File: src/rtl/fir_xifu_pkg.sv
// Shared types, default sizing and output scaling for the FIR XIFU MAC engine.
// Define FIR_XIFU_SATURATE_EN to clamp results instead of wrapping them.
package fir_xifu_pkg;

   typedef enum logic [1:0] {
      MAC_IDLE,
      MAC_RUN,
      MAC_OUT
   } fir_xifu_mac_state_t;

   localparam int FIR_NUM_TAPS     = 8;
   localparam int FIR_NUM_CHANNELS = 2;
   localparam int FIR_DATA_WIDTH   = 16;
   localparam int FIR_ACC_WIDTH    = 40;
   localparam int FIR_OUT_SHIFT    = 15;
   localparam int FIR_SCALE_W      = 64;

   // Caller keeps the low data_width bits; plain truncation gives two's-complement wrap.
   function automatic logic signed [FIR_SCALE_W-1:0] fir_xifu_scale(
      input logic signed [FIR_SCALE_W-1:0] acc,
      input int                            shift,
      input int                            data_width
   );
      logic signed [FIR_SCALE_W-1:0] y;
`ifdef FIR_XIFU_SATURATE_EN
      logic signed [FIR_SCALE_W-1:0] y_max;
      logic signed [FIR_SCALE_W-1:0] y_min;
`endif
      y = acc >>> shift;
`ifdef FIR_XIFU_SATURATE_EN
      y_max = (64'sd1 <<< (data_width - 1)) - 64'sd1;
      y_min = -y_max - 64'sd1;
      if (y > y_max) y = y_max;
      else if (y < y_min) y = y_min;
`else
      if (data_width < 1) y = '0;
`endif
      return y;
   endfunction

endpackage

File: src/rtl/fir_xifu_ring_buffer.sv
// Per-channel circular store: write appends at a wrapping pointer, read is either
// absolute or counted backwards from the newest entry (READ_REL).
module fir_xifu_ring_buffer
   import fir_xifu_pkg::*;
#(
   parameter int NUM_CH   = FIR_NUM_CHANNELS,
   parameter int DEPTH    = FIR_NUM_TAPS,
   parameter int WIDTH    = FIR_DATA_WIDTH,
   parameter int CH_W     = 1,
   parameter int IDX_W    = $clog2(DEPTH),
   parameter int RST_PTR  = 0,
   parameter bit READ_REL = 1'b0
) (
   input  logic                    clk_i,
   input  logic                    rst_i,
   input  logic                    wr_en,
   input  logic [CH_W-1:0]         wr_ch,
   input  logic signed [WIDTH-1:0] wr_data,
   input  logic [CH_W-1:0]         rd_ch,
   input  logic [IDX_W-1:0]        rd_idx,
   output logic signed [WIDTH-1:0] rd_data
);

   logic signed [WIDTH-1:0] mem [NUM_CH][DEPTH];
   logic [IDX_W-1:0]        ptr [NUM_CH];
   logic [IDX_W-1:0]        rd_addr;

   // NOTE: contents are reset explicitly because a cleared bank is architecturally visible.
   // NOTE: sequential state uses non-blocking assignments only.
   always_ff @(posedge clk_i) begin
      if (rst_i) begin
         for (int c = 0; c < NUM_CH; c++) begin
            ptr[c] <= IDX_W'(RST_PTR);
            for (int i = 0; i < DEPTH; i++) mem[c][i] <= '0;
         end
      end else if (wr_en) begin
         mem[wr_ch][ptr[wr_ch]] <= wr_data;
         ptr[wr_ch]             <= ptr[wr_ch] + 1'b1;
      end
   end

   // Relative read: index 0 is the entry written most recently.
   assign rd_addr = READ_REL ? (ptr[rd_ch] - rd_idx - 1'b1) : rd_idx;
   assign rd_data = mem[rd_ch][rd_addr];

endmodule

File: src/rtl/fir_xifu_mac_engine.sv
// Multi-channel FIR engine: one MAC per cycle over NUM_TAPS taps, result on valid/ready.
// Output reduction saturates when FIR_XIFU_SATURATE_EN is defined, otherwise wraps.
module fir_xifu_mac_engine
   import fir_xifu_pkg::*;
#(
   parameter int NUM_TAPS     = FIR_NUM_TAPS,
   parameter int NUM_CHANNELS = FIR_NUM_CHANNELS,
   parameter int DATA_WIDTH   = FIR_DATA_WIDTH,
   parameter int ACC_WIDTH    = FIR_ACC_WIDTH,
   parameter int OUT_SHIFT    = FIR_OUT_SHIFT,
   localparam int CH_W        = (NUM_CHANNELS > 1) ? $clog2(NUM_CHANNELS) : 1,
   localparam int IDX_W       = $clog2(NUM_TAPS)
) (
   input  logic                  clk_i,
   input  logic                  rst_i,
   input  logic                  tap_valid_i,
   output logic                  tap_ready_o,
   input  logic [CH_W-1:0]       tap_ch_i,
   input  logic [DATA_WIDTH-1:0] tap_data_i,
   input  logic                  sample_valid_i,
   output logic                  sample_ready_o,
   input  logic [CH_W-1:0]       sample_ch_i,
   input  logic [DATA_WIDTH-1:0] sample_data_i,
   output logic                  result_valid_o,
   input  logic                  result_ready_i,
   output logic [CH_W-1:0]       result_ch_o,
   output logic [DATA_WIDTH-1:0] result_data_o
);

   fir_xifu_mac_state_t state, state_nx;

   logic [CH_W-1:0]                ch_q;
   logic [IDX_W-1:0]               k_q;
   logic signed [ACC_WIDTH-1:0]    acc_q;
   logic signed [DATA_WIDTH-1:0]   tap_rd;
   logic signed [DATA_WIDTH-1:0]   hist_rd;
   logic signed [2*DATA_WIDTH-1:0] prod;
   logic                           tap_fire;
   logic                           sample_fire;

   assign tap_fire    = tap_valid_i & tap_ready_o;
   assign sample_fire = sample_valid_i & sample_ready_o;

   fir_xifu_ring_buffer #(
      .NUM_CH(NUM_CHANNELS), .DEPTH(NUM_TAPS), .WIDTH(DATA_WIDTH),
      .CH_W(CH_W), .IDX_W(IDX_W), .RST_PTR(0), .READ_REL(1'b0)
   ) u_taps (
      .clk_i(clk_i), .rst_i(rst_i),
      .wr_en(tap_fire), .wr_ch(tap_ch_i), .wr_data(tap_data_i),
      .rd_ch(ch_q), .rd_idx(k_q), .rd_data(tap_rd)
   );

   // History pointer resets to 1 so the head (pointer - 1) starts at slot 0.
   fir_xifu_ring_buffer #(
      .NUM_CH(NUM_CHANNELS), .DEPTH(NUM_TAPS), .WIDTH(DATA_WIDTH),
      .CH_W(CH_W), .IDX_W(IDX_W), .RST_PTR(1), .READ_REL(1'b1)
   ) u_hist (
      .clk_i(clk_i), .rst_i(rst_i),
      .wr_en(sample_fire), .wr_ch(sample_ch_i), .wr_data(sample_data_i),
      .rd_ch(ch_q), .rd_idx(k_q), .rd_data(hist_rd)
   );

   assign prod = tap_rd * hist_rd;

   always_ff @(posedge clk_i) begin
      if (rst_i) state <= MAC_IDLE;
      else       state <= state_nx;
   end

   // NOTE: every output of this block gets a default first, so no latches are inferred.
   always_comb begin
      state_nx       = state;
      tap_ready_o    = 1'b0;
      sample_ready_o = 1'b0;
      result_valid_o = 1'b0;
      case (state)
         MAC_IDLE: begin
            tap_ready_o    = 1'b1;
            sample_ready_o = 1'b1;
            if (sample_valid_i) state_nx = MAC_RUN;
         end
         MAC_RUN: begin
            if (k_q == IDX_W'(NUM_TAPS - 1)) state_nx = MAC_OUT;
         end
         MAC_OUT: begin
            result_valid_o = 1'b1;
            if (result_ready_i) state_nx = MAC_IDLE;
         end
         default: state_nx = MAC_IDLE;
      endcase
   end

   always_ff @(posedge clk_i) begin
      if (rst_i) begin
         ch_q  <= '0;
         k_q   <= '0;
         acc_q <= '0;
      end else begin
         case (state)
            MAC_IDLE: begin
               if (sample_fire) begin
                  ch_q  <= sample_ch_i;
                  k_q   <= '0;
                  acc_q <= '0;
               end
            end
            MAC_RUN: begin
               acc_q <= acc_q + ACC_WIDTH'(prod);
               k_q   <= k_q + 1'b1;
            end
            default: ;
         endcase
      end
   end

   assign result_ch_o   = ch_q;
   assign result_data_o = (state == MAC_OUT)
                        ? DATA_WIDTH'(fir_xifu_scale(FIR_SCALE_W'(acc_q), OUT_SHIFT, DATA_WIDTH))
                        : '0;

endmodule

File: config.mk
export PLATFORM = asap7
export DESIGN_NAME = fir_xifu_mac_engine
export DESIGN_NICKNAME = d
export VERILOG_FILES = /design/src/rtl/fir_xifu_pkg.sv /design/src/rtl/fir_xifu_ring_buffer.sv /design/src/rtl/fir_xifu_mac_engine.sv
export SDC_FILE = /design/constraint.sdc
export NUM_CORES = 1
export LEC_CHECK = 0
export CAP_MARGIN = 5
export CORE_MARGIN = 1
export CORE_UTILIZATION = 40
export CORNER = TC
export CTS_CLUSTER_DIAMETER = 10
export DETAILED_ROUTE_END_ITERATION = 10
export DONT_BUFFER_PORTS = 1
export GPL_ROUTABILITY_DRIVEN = 0
export MAX_ROUTING_LAYER = M5
export REMOVE_ABC_BUFFERS = 1
export SYNTH_ARGS = -nofsm -noshare
export SYNTH_HDL_FRONTEND = slang
export SYNTH_SLANG_ARGS = --single-unit
File: constraint.sdc
# times in ps, capacitances in fF
create_clock -name clk_i -period 1475 [get_ports clk_i]
set_input_delay 442.5 -clock clk_i [delete_from_list [all_inputs] [get_ports clk_i]]
set_output_delay 442.5 -clock clk_i [all_outputs]
set_load 2 [all_outputs]
File: asap7_excerpts/config.mk
# Excerpt of asap7/config.mk
# The design's config.mk overrides what is set with ?=.
export DONT_USE_CELLS          = *x1p*_ASAP7* *xp*_ASAP7*
export DONT_USE_CELLS          += SDF* ICG*
export PLACE_DENSITY ?= 0.60
export MIN_ROUTING_LAYER       ?= M2
export MIN_CLK_ROUTING_LAYER   ?= M4
export MAX_ROUTING_LAYER       ?= M7
File: asap7_excerpts/tech.lef
# Excerpt of asap7/lef/asap7_tech_1x_201209.lef
LAYER M1
  TYPE ROUTING ;
  DIRECTION VERTICAL ;
  PITCH 0.036 ;
  WIDTH 0.018 ;
END M1
LAYER M2
  TYPE ROUTING ;
  DIRECTION HORIZONTAL ;
  WIDTH 0.018 ;
  PITCH 0.045 0.036 ;
END M2
LAYER M3
  TYPE ROUTING ;
  DIRECTION VERTICAL ;
  PITCH 0.036 ;
  WIDTH 0.018 ;
END M3
LAYER M4
  TYPE ROUTING ;
  DIRECTION HORIZONTAL ;
  PITCH 0.048 ;
  WIDTH 0.024 ;
END M4
LAYER M5
  TYPE ROUTING ;
  DIRECTION VERTICAL ;
  PITCH 0.048 ;
  WIDTH 0.024 ;
END M5
LAYER M6
  TYPE ROUTING ;
  DIRECTION HORIZONTAL ;
  PITCH 0.064 ;
  WIDTH 0.032 ;
END M6
LAYER M7
  TYPE ROUTING ;
  DIRECTION VERTICAL ;
  PITCH 0.064 ;
  WIDTH 0.032 ;
  TYPE ROUTING ;
  DIRECTION VERTICAL ;
END M7
# Excerpt of asap7/lef/asap7sc7p5t_28_R_1x_220121a.lef
SITE asap7sc7p5t
  CLASS CORE ;
  SIZE 0.054 BY 0.270 ;
END asap7sc7p5t
File: asap7_excerpts/setRC.tcl
# Excerpt of asap7/setRC.tcl
# Resistance in kohm and capacitance in fF, per um of wire. Final timing uses extracted values instead.
set_layer_rc -layer M2 -resistance 4.62311E-02 -capacitance 1.84542E-01
set_layer_rc -layer M3 -resistance 3.63251E-02 -capacitance 1.53955E-01
set_layer_rc -layer M4 -resistance 2.03083E-02 -capacitance 1.89434E-01
set_layer_rc -layer M5 -resistance 1.93005E-02 -capacitance 1.71593E-01
set_layer_rc -layer M6 -resistance 1.18619E-02 -capacitance 1.76146E-01
set_layer_rc -layer M7 -resistance 1.25311E-02 -capacitance 1.47030E-01
set_wire_rc -signal -resistance 3.23151E-02 -capacitance 1.73323E-01
set_wire_rc -clock -resistance 5.13971E-02 -capacitance 1.44549E-01
File: asap7_excerpts/cells.lib
/* Parts of the Liberty data used for synthesis and timing (excerpt, values as in the source).
   Cells: for some kinds of gate, the type with the most instances after synthesis of the first run.
   It also covers part of the worst setup path after layout of the first run. Some of that path's
   arcs have their delay table, in full. Of an arc's conditions, only those that set its delay on
   the path are kept. Further tables are examples, with their first few index points only. All files
   have the units and conditions of the first. Everything else is left out. */
/* asap7/lib/NLDM/asap7sc7p5t_AO_RVT_TT_nldm_211120.lib.gz */
library (asap7sc7p5t_AO_RVT_TT_nldm_211120) {
  delay_model : table_lookup;
  capacitive_load_unit (1,ff);
  leakage_power_unit : "1pW";
  time_unit : "1ps";
  voltage_unit : "1V";
  nom_temperature : 25;
  nom_voltage : 0.7;
  operating_conditions (PVT_0P7V_25C) {
    process : 1;
    temperature : 25;
    voltage : 0.7;
  }
  cell (AO21x1_ASAP7_75t_R) {
    area : 0.08748;
    leakage_power () {
      value : 121.333;
    }
    pin (Y) {
      direction : output;
      function : "(A1 * A2) + (B)";
    }
    pin (A1) {
      direction : input;
      capacitance : 0.556025;
    }
    pin (A2) {
      direction : input;
      capacitance : 0.57002;
    }
    pin (B) {
      direction : input;
      capacitance : 0.570737;
    }
  }
}
/* asap7/lib/NLDM/asap7sc7p5t_INVBUF_RVT_TT_nldm_220122.lib.gz */
library (asap7sc7p5t_INVBUF_RVT_TT_nldm_211120) {
  cell (INVx1_ASAP7_75t_R) {
    area : 0.04374;
    leakage_power () {
      value : 51.1588;
    }
    pin (Y) {
      direction : output;
      function : "!A";
    }
    pin (A) {
      direction : input;
      capacitance : 0.619928;
    }
  }
}
/* asap7/lib/NLDM/asap7sc7p5t_OA_RVT_TT_nldm_211120.lib.gz */
library (asap7sc7p5t_OA_RVT_TT_nldm_211120) {
  lu_table_template (delay_template_7x7_x1) {
    variable_1 : input_net_transition;
    variable_2 : total_output_net_capacitance;
  }
  cell (OAI22x1_ASAP7_75t_R) {
    area : 0.1458;
    pin (Y) {
      direction : output;
      function : "(!A1 * !A2) + (!B1 * !B2)";
      timing () {
        related_pin : "B2";
        timing_sense : negative_unate;
        timing_type : combinational;
        when : "(A1 * A2 * !B1)";
        cell_rise (delay_template_7x7_x1) {
          index_1 ("5, 10, 20, 40, 80, 160, 320");
          index_2 ("0.72, 1.44, 2.88, 5.76, 11.52, 23.04, 46.08");
          values ( \
            "12.1484, 15.0023, 20.6433, 31.8519, 54.1953, 98.7925, 187.894", \
            "13.6319, 16.5151, 22.1972, 33.4078, 55.7746, 100.351, 189.428", \
            "16.9102, 19.8147, 25.4412, 36.6555, 59.0206, 103.505, 192.611", \
            "22.0089, 25.7344, 32.175, 43.4451, 65.5019, 110.032, 199.117", \
            "29.055, 33.9236, 42.5029, 56.3287, 79.2469, 123.9, 212.346", \
            "38.4875, 45.1957, 56.4028, 75.0637, 104.285, 151.54, 240.609", \
            "52.2961, 60.7726, 75.5217, 100.515, 139.479, 201.194, 296.03" \
          );
        }
      }
    }
    pin (A1) {
      direction : input;
      capacitance : 1.07027;
    }
    pin (A2) {
      direction : input;
      capacitance : 1.2082;
    }
    pin (B1) {
      direction : input;
      capacitance : 0.978748;
    }
    pin (B2) {
      direction : input;
      capacitance : 1.12179;
    }
  }
}
/* asap7/lib/NLDM/asap7sc7p5t_SEQ_RVT_TT_nldm_220123.lib */
library (asap7sc7p5t_SEQ_RVT_TT_nldm_220123) {
  power_lut_template (passive_power_template_7x1) {
    variable_1 : input_transition_time;
  }
  cell (DFFHQNx1_ASAP7_75t_R) {
    area : 0.2916;
    leakage_power () {
      value : 229.737;
    }
    pin (QN) {
      direction : output;
      function : "IQN";
    }
    pin (CLK) {
      direction : input;
      capacitance : 0.474736;
      internal_power () {
        when : "(!D * !QN)";
        fall_power (passive_power_template_7x1) {
          index_1 ("5, 10, 20");
          values ( \
            "0.573837, 0.570405, 0.564506" \
          );
        }
      }
    }
    pin (D) {
      direction : input;
      capacitance : 0.558822;
    }
    ff (IQN,IQNN) {
      clocked_on : "CLK";
      next_state : "!D";
    }
  }
}
/* asap7/lib/NLDM/asap7sc7p5t_SIMPLE_RVT_TT_nldm_211120.lib.gz */
library (asap7sc7p5t_SIMPLE_RVT_TT_nldm_211120) {
  lu_table_template (delay_template_7x7_x1) {
    variable_1 : input_net_transition;
    variable_2 : total_output_net_capacitance;
  }
  cell (AND2x2_ASAP7_75t_R) {
    area : 0.08748;
    leakage_power () {
      value : 149.786;
    }
    pin (Y) {
      direction : output;
      function : "(A * B)";
    }
    pin (A) {
      direction : input;
      capacitance : 0.483326;
    }
    pin (B) {
      direction : input;
      capacitance : 0.526322;
    }
  }
  cell (FAx1_ASAP7_75t_R) {
    area : 0.20412;
    pin (CON) {
      direction : output;
      function : "(!A * !B) + (!A * !CI) + (!B * !CI)";
      timing () {
        related_pin : "A";
        timing_sense : negative_unate;
        timing_type : combinational;
        when : "(B * !CI)";
        cell_rise (delay_template_7x7_x1) {
          index_1 ("5, 10, 20, 40, 80, 160, 320");
          index_2 ("0.72, 1.44, 2.88, 5.76, 11.52, 23.04, 46.08");
          values ( \
            "19.4293, 25.1288, 36.4655, 59.0284, 104.088, 194.151, 374.189", \
            "21.0477, 26.8016, 38.1244, 60.7281, 105.803, 195.86, 375.887", \
            "23.9436, 29.6903, 41.0582, 63.6835, 108.712, 198.79, 378.818", \
            "29.1153, 35.0914, 46.5197, 69.115, 114.216, 204.349, 384.382", \
            "36.5732, 43.8283, 56.6794, 79.5396, 124.83, 215.014, 395.104", \
            "46.9623, 56.0466, 71.9696, 99.0218, 146.441, 236.38, 416.66", \
            "61.0116, 73.0329, 93.7554, 127.577, 184.178, 279.716, 459.814" \
          );
        }
      }
    }
    pin (SN) {
      direction : output;
      function : "(A * B * !CI) + (A * !B * CI) + (!A * B * CI) + (!A * !B * !CI)";
    }
    pin (A) {
      direction : input;
      capacitance : 1.82696;
    }
    pin (B) {
      direction : input;
      capacitance : 1.99671;
    }
    pin (CI) {
      direction : input;
      capacitance : 1.49446;
    }
  }
  cell (NAND2x1_ASAP7_75t_R) {
    area : 0.08748;
    leakage_power () {
      value : 91.2355;
    }
    pin (Y) {
      direction : output;
      function : "(!A) + (!B)";
    }
    pin (A) {
      direction : input;
      capacitance : 0.990183;
    }
    pin (B) {
      direction : input;
      capacitance : 0.990331;
    }
  }
  cell (XNOR2x2_ASAP7_75t_R) {
    area : 0.16038;
    pin (Y) {
      direction : output;
      function : "(A * B) + (!A * !B)";
      timing () {
        related_pin : "B";
        timing_sense : negative_unate;
        timing_type : combinational;
        when : "!A";
        cell_rise (delay_template_7x7_x1) {
          index_1 ("5, 10, 20, 40, 80, 160, 320");
          index_2 ("1.44, 2.88, 5.76, 11.52, 23.04, 46.08, 92.16");
          values ( \
            "28.2009, 31.5034, 37.5101, 49.0756, 71.9245, 117.524, 208.631", \
            "29.7374, 33.0178, 39.0257, 50.5758, 73.4686, 119.048, 210.176", \
            "32.7222, 36.0274, 42.0367, 53.5888, 76.4557, 122.054, 213.177", \
            "37.669, 40.9712, 46.978, 58.5278, 81.3783, 126.973, 218.096", \
            "44.5061, 47.8157, 53.7842, 65.2982, 88.2336, 133.836, 224.96", \
            "53.7529, 57.0743, 63.1054, 74.6642, 97.5038, 143.118, 234.351", \
            "66.361, 69.7337, 75.8047, 87.4162, 110.3, 156.066, 247.003" \
          );
        }
      }
    }
    pin (A) {
      direction : input;
      capacitance : 0.972655;
    }
    pin (B) {
      direction : input;
      capacitance : 0.940348;
    }
  }
}
# ---- Use of the excerpt's cells after synthesis of the first run
# cell_type n area_um2
set synth_cell_usage {}
lappend synth_cell_usage {INVx1 684 29.918}
lappend synth_cell_usage {DFFHQNx1 562 163.879}
lappend synth_cell_usage {NAND2x1 428 37.441}
lappend synth_cell_usage {AND2x2 345 30.181}
lappend synth_cell_usage {AO21x1 315 27.556}
lappend synth_cell_usage {FAx1 267 54.500}
lappend synth_cell_usage {OAI22x1 217 31.639}
lappend synth_cell_usage {XNOR2x2 83 13.312}
lappend synth_cell_usage {{other types (36)} 1507 153.979}
lappend synth_cell_usage {{all cells} 4408 542.405}

# ---- Slew, load and delay along the final worst setup path of the first run
# Loads are pin plus wire capacitance. Wire resistance can move a delay away from a plain table lookup.
dict set report layout_path_start {
  path_kind {register to register}
  launch_clock_arrival_ps 100.8
}
# cell_type arc edge_in_out input_wire_delay_ps in_slew_ps output_load_fF arc_delay_ps
set layout_path_arcs {}
lappend layout_path_arcs {DFFHQNx3 {CLK to QN} {rise to fall} 0.0 15.5 30.69 116.3}
lappend layout_path_arcs {AND2x4 {B to Y} {fall to fall} 2.4 105.3 3.47 43.3}
lappend layout_path_arcs {AOI21x1 {B to Y} {fall to rise} 0.2 14.2 5.13 30.3}
lappend layout_path_arcs {AND2x2 {B to Y} {rise to rise} 0.5 59.9 2.06 34.1}
lappend layout_path_arcs {FAx1 {B to SN} {rise to fall} 0.1 15.8 1.92 62.5}
lappend layout_path_arcs {INVx1 {A to Y} {fall to rise} 0.1 60.8 15.73 85.5}
lappend layout_path_arcs {AND5x1 {A to Y} {rise to rise} 1.0 151.0 0.61 59.7}
lappend layout_path_arcs {OR3x1 {B to Y} {rise to rise} 0.0 17.9 1.88 22.8}
lappend layout_path_arcs {OR3x1 {C to Y} {rise to rise} 0.1 20.2 20.33 86.5}
lappend layout_path_arcs {AND2x2 {B to Y} {rise to rise} 20.6 207.2 2.29 50.3}
lappend layout_path_arcs {NAND2x1 {B to Y} {rise to fall} 0.1 20.3 0.46 9.2}
lappend layout_path_arcs {OA211x2 {B to Y} {fall to fall} 0.0 29.1 1.02 42.4}
lappend layout_path_arcs {{[7 not listed]} n/a n/a n/a n/a n/a n/a}
lappend layout_path_arcs {INVx1 {A to Y} {rise to fall} 0.0 42.3 1.84 20.1}
lappend layout_path_arcs {FAx1 {A to CON} {fall to rise} 0.0 22.8 1.10 27.7}
lappend layout_path_arcs {XNOR2x2 {B to Y} {rise to fall} 0.1 40.1 0.93 40.9}
lappend layout_path_arcs {XNOR2x2 {B to Y} {fall to rise} 0.1 10.4 1.00 28.8}
lappend layout_path_arcs {XNOR2x2 {A to Y} {rise to fall} 0.1 10.5 1.06 34.6}
lappend layout_path_arcs {XNOR2x2 {B to Y} {fall to rise} 0.1 10.5 1.01 28.9}
lappend layout_path_arcs {XNOR2x2 {B to Y} {rise to fall} 0.1 10.6 1.04 34.7}
lappend layout_path_arcs {XOR2x2 {B to Y} {fall to rise} 0.0 11.0 1.00 33.5}
lappend layout_path_arcs {XNOR2x2 {B to Y} {rise to fall} 0.1 10.6 0.87 34.3}
lappend layout_path_arcs {XNOR2x2 {B to Y} {fall to rise} 0.1 9.8 1.07 28.8}
lappend layout_path_arcs {XNOR2x2 {A to Y} {rise to fall} 0.1 10.8 1.13 34.9}
lappend layout_path_arcs {OAI22x1 {B2 to Y} {fall to rise} 0.0 10.7 0.60 13.4}
dict set report layout_capture {
  arrival_time_ps 1474.5
  required_time_ps 1555.0
  slack_ps 80.5
}

==> reports/results.txt, run 1 <==
Post-Place Cells: 4512
Via Count: 36800
CTS tree: done
Ys async rst share: 0
Number of post-CTS setup repair buffers: 0
Achievable clock frequency: 0.717 GHz
Layout cell share with drive strength beyond 1: 0.278
Netlist Area Pre-Place: 542 um^2
Routed wire per std cell: 2.83 um
Final Core Density: 0.412
Final setup fails: 0
Worst skew pair latency: 108 ps
Power per standard cell area: 4780 nW/um^2
Vias in the first global route: 32800
Max VDD drop: 5.88 mV
Register area share after synthesis: 0.302
H-Tree Depth: 2
End point of the worst hold path: u_hist.mem[0][10]
Die Height: 38.8 um
Starting Density: 0.402
Total Routing Usage GR: 0.132
CTS resizes: 0
Crit path max-delay family: XOR/XNOR gates
Clock Root Buffer: BUFx8
Compound-Gate Fraction of Synth Area: 0.237
Final Skew: 16.1 ps
Crit path largest cell delay: 120 ps
Post-DP HPWL: 8720 um
Total grt overflow: 0
Simple-Gate Fraction of Synth Area: 0.206
Hold Crit Class: flip-flop to flip-flop
Flop2flop setup slack: 80 ps
Hold Startpoint: u_hist.mem[0][10]
Buf/Inv on CP: 2
Die span in x: 38.8 um
Data arrival, critical path: 1475 ps
Adder-cell share of the synthesized area: 0.111
Worst path most repeated cell: XNOR2x2
Routed Antenna Nets: 0
Min cycle time layout: 1395 ps
Final worst-path cycle share: 0.945
First-pass GRT wire length: 19400 um
Slew headroom: 0.149
Combinational family with the most area after synthesis: compound AO/OA/AOI/OAI gates
Post-synthesis xor/xnor area fraction: 0.0480
Max-cap violations: 0
Starting DRC count in detailed routing: 814
Hold-fix buffer count after cts: 0
DRT Pass-1 Iters: 6
Startpoint Class: flip-flop
Core Rows: 136
Fin worst setup slack: 80.5 ps
Setup WS pre-CTS: 89.7 ps
Num CTS Buffers: 41
Worst EP required: 1555 ps
Die Outline Area: 1510 um^2
# IOs: 59
Slew Limit Fails: 0
RSZ-0062 raised after global routing: false
Max Buffers Root-to-Sink: 3
CP max stage cell: FAx1
Setup TNS: 0 ps
CTS Sinks: 562
Leak pwr: 498 nW
Ys flop type: DFFHQNx1
Crit. End Element: flip-flop
DRC viols: 0
Hold slack: 51.6 ps
Final Hold Viols: 0
Non-filler cells, final: 4588
R2R cell count: 29
Area Overhead vs Synth: 2.64%
Port buffer count: 0
WS Path Type: flip-flop to flip-flop
Syn avg cell area: 0.123 um^2
Routed Wire Length: 13000 um
Nets@finish: 4521
Synth Instances: 4408
Status: finished, final reports clean
Yosys cell types: 44
ANT cells: 0
Reg clk slew, reported paths: 17 ps
Layout fillers: 6621
Ys Warns: 1
Area of the core: 1350 um^2
Number of synthesized register bits: 562
Max FO, Critical Path: 35
RR Endpoint: acc_q[30]
Pin count of the biggest net entering global routing: 169
Hold-critical path depth: 1
Via density: 8.03
Actual slew at the worst max-slew pin: 272 ps
power by group:
group / switching, W / internal [W]
registers: 0.0000197 / 0.000491
clock network: 0.000189 / 0.000227
logic: 0.000943 / 0.000793
layout by cell type (no fill, tap or decap), types with 33 or more instances in the layout:
cell,instances
XOR2x2,74
AND2x2,345
BUFx16f,36
OAI22x1,217
OR2x2,58
OA21x2,223
AND3x1,130
BUFx3,51
INVx1,683
NOR2x1,126
AO21x1,315
DFFHQNx1,560
OR3x1,142
OAI21x1,80
XNOR2x2,83
NAND2x1,428
FAx1,267
OA211x2,187
AOI21x1,33
MAJx2,42
area by class of cell:
| class | count | area [um^2] | share of cell area |
|---|---|---|---|
| sequential | 562 | 164 | 0.294 |
| multi-input combinational | 2863 | 326 | 0.586 |
| tap | 341 | 9.94 | 0.0179 |
| clock buffer | 62 | 15.5 | 0.0279 |
| inverter | 685 | 30.0 | 0.0539 |
| timing repair buffer | 62 | 7.06 | 0.0127 |
| clock inverter | 13 | 3.79 | 0.00681 |
Yosys cell counts (4+ instances only):
master      n  area, um^2
INVx1     684        29.9
DFFHQNx1  562         164
NAND2x1   428        37.4
AND2x2    345        30.2
AO21x1    315        27.6
BUFx2     285        20.8
FAx1      267        54.5
OA21x2    223        22.8
OAI22x1   217        31.6
OA211x2   187        21.8
OR3x1     142        12.4
AND3x1    130        11.4
NOR2x1    126        11.0
XNOR2x2    83        13.3
OAI21x1    80        9.33
XOR2x2     74        11.9
OR2x2      58        5.07
MAJx2      42        5.51
AOI21x1    33        3.85
AO32x1     20        2.33
AO221x1    11        1.60
AOI211x1   11        1.92
OR4x1      11        1.12
BUFx3       9       0.787
AND4x1      8       0.816
OA221x2     6        1.40
OA31x2      6        1.31
AOI22x1     5       0.729
XNOR2x1     5       0.875
NOR3x1      4       0.642
OA33x2      4       0.583
OR5x1       4       0.467
state kept, by name, indices dropped and copies added (netlist names), named ones only:
| signal | cells |
|---|---|
| acc_q | 31 |
| u_taps.ptr | 6 |
| k_q | 3 |
| result_ch_o | 1 |
| state | 2 |
| u_hist.ptr | 6 |
| u_taps.mem | 256 |
| u_hist.mem | 256 |
worst max-delay path by stage:
stage,end,start,depth (start not counted),slack (ps)
floorplan,acc_q[30],flip-flop,31,-1857
global placement,acc_q[30],flip-flop,29,99
detailed placement,acc_q[30],flip-flop,30,90
CTS,acc_q[30],flip-flop,30,84
global route,acc_q[24],flip-flop,27,35
finish,acc_q[30],flip-flop,29,80
cell families (layout without fill, tap and decap cells):
| kind of cell | count (synthesis) | count (layout) |
|---|---|---|
| XOR/XNOR | 162 | 162 |
| adder cells (fa/ha/maj) | 309 | 309 |
| AND/OR/NAND/NOR | 1264 | 1264 |
| buffers and inverters | 983 | 822 |
| AO/OA/AOI/OAI | 1128 | 1128 |
| flip-flops | 562 | 562 |
per-stage QoR:
stage          total power, W  area [um^2]
4_1_cts               0.00267          556
3_3_place_gp          0.00226          537
2_1_floorplan         0.00211          520
3_5_place_dp          0.00227          537
5_1_grt               0.00277          557
6_report              0.00266          557
worst reg2reg max path, delay by kind of cell, from the launching register on:
family / cells / stage delay (ps)
AOI/OAI and AO/OA: 3 / 86
xor gates and xnor gates: 13 / 482
adders and majority gates: 4 / 253
buffers and inverters: 2 / 106
DFF: 1 / 116
and+or+nand+nor: 7 / 331
metal layers:
layer	track usage	share of wire	vias up	wire length, um
M7	-	0	-	0
M6	-	0	0	0
M5	0.0164	0.023	0	293
M4	0.0177	0.088	145	1140
M3	0.205	0.48	1922	6230
M2	0.256	0.41	21400	5300
M1	-	-	13400	-
No activity file was read; power rests on OpenSTA's default activity.
==> run 2: changes to the inputs <==
--- a/config.mk
+++ b/config.mk
@@ -6,14 +6,16 @@
 export NUM_CORES = 1
 export LEC_CHECK = 0
 export CAP_MARGIN = 5
+export CELL_PAD_IN_SITES_DETAIL_PLACEMENT = 1
+export CELL_PAD_IN_SITES_GLOBAL_PLACEMENT = 2
 export CORE_MARGIN = 1
-export CORE_UTILIZATION = 40
+export CORE_UTILIZATION = 39
 export CORNER = TC
 export CTS_CLUSTER_DIAMETER = 10
 export DETAILED_ROUTE_END_ITERATION = 10
 export DONT_BUFFER_PORTS = 1
 export GPL_ROUTABILITY_DRIVEN = 0
-export MAX_ROUTING_LAYER = M5
+export PLACE_DENSITY_LB_ADDON = 0.1
 export REMOVE_ABC_BUFFERS = 1
 export SYNTH_ARGS = -nofsm -noshare
 export SYNTH_HDL_FRONTEND = slang
==> run 2 against run 1 <==
Against the previous run:
- clock-buffer cell count decreased by 4
- die area increased by 2.4%
- register-to-register slack got worse by 17 ps
- sequential share of layout area decreased by 0.081 points
- maximum frequency decreased by 1.2%
- global-route usage decreased by 1.7 points
- sequential power about the same
- worst setup slack got worse by 17 ps
- first-iteration DRC count increased by 14%
- final cell count increased by 0.26%
- clock power increased by 4%
- critical path type unchanged
- largest cell class unchanged
- largest power group unchanged
==> reports/results.txt, run 2 (same netlist as run 1, synthesis figures left out) <==
Max FO, Critical Path: 127 (was 35)
Most common cell after layout, fill and taps aside: INVx1 (unchanged)
Die Outline Area: 1540 um^2 (was 1510 um^2)
Clock Root Buffer: BUFx8 (unchanged)
Max Buffers Root-to-Sink: 3 (unchanged)
Starting DRC count in detailed routing: 931 (was 814)
Hold-critical path depth: 1 (unchanged)
CTS resizes: 0 (unchanged)
Power per standard cell area: 4810 nW/um^2 (was 4780 nW/um^2)
Layout fillers: 8345 (was 6621)
Number of post-CTS setup repair buffers: 0 (unchanged)
CP max stage cell: FAx1 (unchanged)
Vias in the first global route: 33800 (was 32800)
Status: finished, final reports clean (unchanged)
Pin count of the biggest net entering global routing: 140 (was 169)
Core Rows: 137 (was 136)
Worst EP required: 1557 ps (was 1555 ps)
Total Power: 0.00269 W (was 0.00266 W)
Routed wire per std cell: 3.24 um (was 2.83 um)
Startpoint Class: flip-flop (unchanged)
Max-cap violations: 0 (unchanged)
Worst path most repeated cell: FAx1 (was XNOR2x2)
Most frequent cells in the layout: 683 x INVx1, 560 x DFFHQNx1, 428 x NAND2x1 (unchanged)
Hold-fix buffer count after cts: 0 (unchanged)
Num CTS Buffers: 41 (unchanged)
Via Count: 37200 (was 36800)
H-Tree Depth: 2 (unchanged)
Data arrival, critical path: 1494 ps (was 1475 ps)
Actual slew at the worst max-slew pin: 295 ps (was 272 ps)
Routed Antenna Nets: 0 (unchanged)
Crit. End Element: flip-flop (unchanged)
First-pass GRT wire length: 21600 um (was 19400 um)
Routed Wire Length: 14900 um (was 13000 um)
Via density: 8.09 (was 8.03)
Worst skew pair latency: 105 ps (was 108 ps)
Final setup fails: 0 (unchanged)
DRC viols: 0 (unchanged)
# IOs: 59 (unchanged)
Max VDD drop: 4.55 mV (was 5.88 mV)
ANT cells: 0 (unchanged)
CTS tree: done (unchanged)
Achievable clock frequency: 0.708 GHz (was 0.717 GHz)
Final Hold Viols: 0 (unchanged)
Die span in x: 39.3 um (was 38.8 um)
Hold slack: 51.7 ps (was 51.6 ps)
Final worst-path cycle share: 0.957 (was 0.945)
R2R cell count: 28 (was 29)
Reg clk slew, reported paths: 16 ps (was 17 ps)
Hold Crit Class: flip-flop to flip-flop (unchanged)
Area of the core: 1380 um^2 (was 1350 um^2)
Fin worst setup slack: 63.3 ps (was 80.5 ps)
Leak pwr: 500 nW (was 498 nW)
Die Height: 39.3 um (was 38.8 um)
Crit path largest cell delay: 118 ps (was 120 ps)
RSZ-0062 raised after global routing: false (unchanged)
Area Overhead vs Synth: 2.92% (was 2.64%)
CTS Sinks: 562 (unchanged)
WS Path Type: flip-flop to flip-flop (unchanged)
Slew headroom: 0.0768 (was 0.149)
Total Routing Usage GR: 0.115 (was 0.132)
Layout cell share with drive strength beyond 1: 0.280 (was 0.278)
Total grt overflow: 0 (unchanged)
Final Skew: 13.0 ps (was 16.1 ps)
Post-DP HPWL: 10000 um (was 8720 um)
Slew Limit Fails: 0 (unchanged)
Min cycle time layout: 1412 ps (was 1395 ps)
Setup WS pre-CTS: 104 ps (was 89.7 ps)
Top flop regs: u_hist.mem: 256 flops, u_taps.mem: 256 flops, acc_q: 31 flops (unchanged)
Nets@finish: 4531 (was 4521)
DRT Pass-1 Iters: 5 (was 6)
Starting Density: 0.394 (was 0.402)
Port buffer count: 0 (unchanged)
==> run 2: worst max-delay path: cells and delay by family, from the launching register on <==
| kind | cells | cell delay [ps] |
|---|---|---|
| AOI/OAI and AO/OA | 8 | 334 |
| xor gates and xnor gates | 1 | 63 |
| adders and majority gates | 5 | 347 |
| buffers and inverters | 6 | 246 |
| DFF | 1 | 82 |
| and+or+nand+nor | 8 | 195 |
==> run 2: layout make-up <==
type	count	area, um^2	area share
timing repair buffer	72	7.46	0.0134
clock inverter	17	4.81	0.00862
tap	343	10.0	0.0179
inverter	685	30.0	0.0538
multi-input combinational	2863	326	0.585
sequential	562	164	0.294
clock buffer	58	15.6	0.0279
==> run 2: final timing paths <==
| kind | start | end | slack, ps |
|---|---|---|---|
| max | flip-flop | acc_q[29] | 63 |
| min reg2reg | u_hist.mem[0][27] | u_hist.mem[0][27] | 52 |
| min | u_hist.mem[0][27] | u_hist.mem[0][27] | 52 |
| max reg2reg | flip-flop | acc_q[29] | 63 |
==> run 2: power breakdown <==
part / internal [W] / switching [W] / total, W / leakage, nW
logic: 0.000794 / 0.000950 / 0.00174 / 347
registers: 0.000491 / 0.0000195 / 0.000511 / 125
clock network: 0.000233 / 0.000199 / 0.000433 / 28.0
total: 0.00152 / 0.00117 / 0.00269 / 500
==> run 2: routing by layer <==
layer / up-vias / wire length, um / global-route usage
M4: 121 / 895 / 0.0175
M3: 1365 / 7050 / 0.228
M2: 22300 / 6780 / 0.303
M5: 2 / 193 / 0.0118
M6: 0 / 0 / 0
M7: - / 0 / 0
M1: 13400 / - / -
==> run 2: metrics by stage <==
step                cells  TNS (ps)  utilization  cell area [um^2]
floorplan            4110    -51843            -               520
global placement     4523         0        0.390               537
detailed placement   4523         0        0.390               537
CTS                  4598         0        0.404               557
global route         4600         0        0.405               558
finish               4600         0        0.405               558
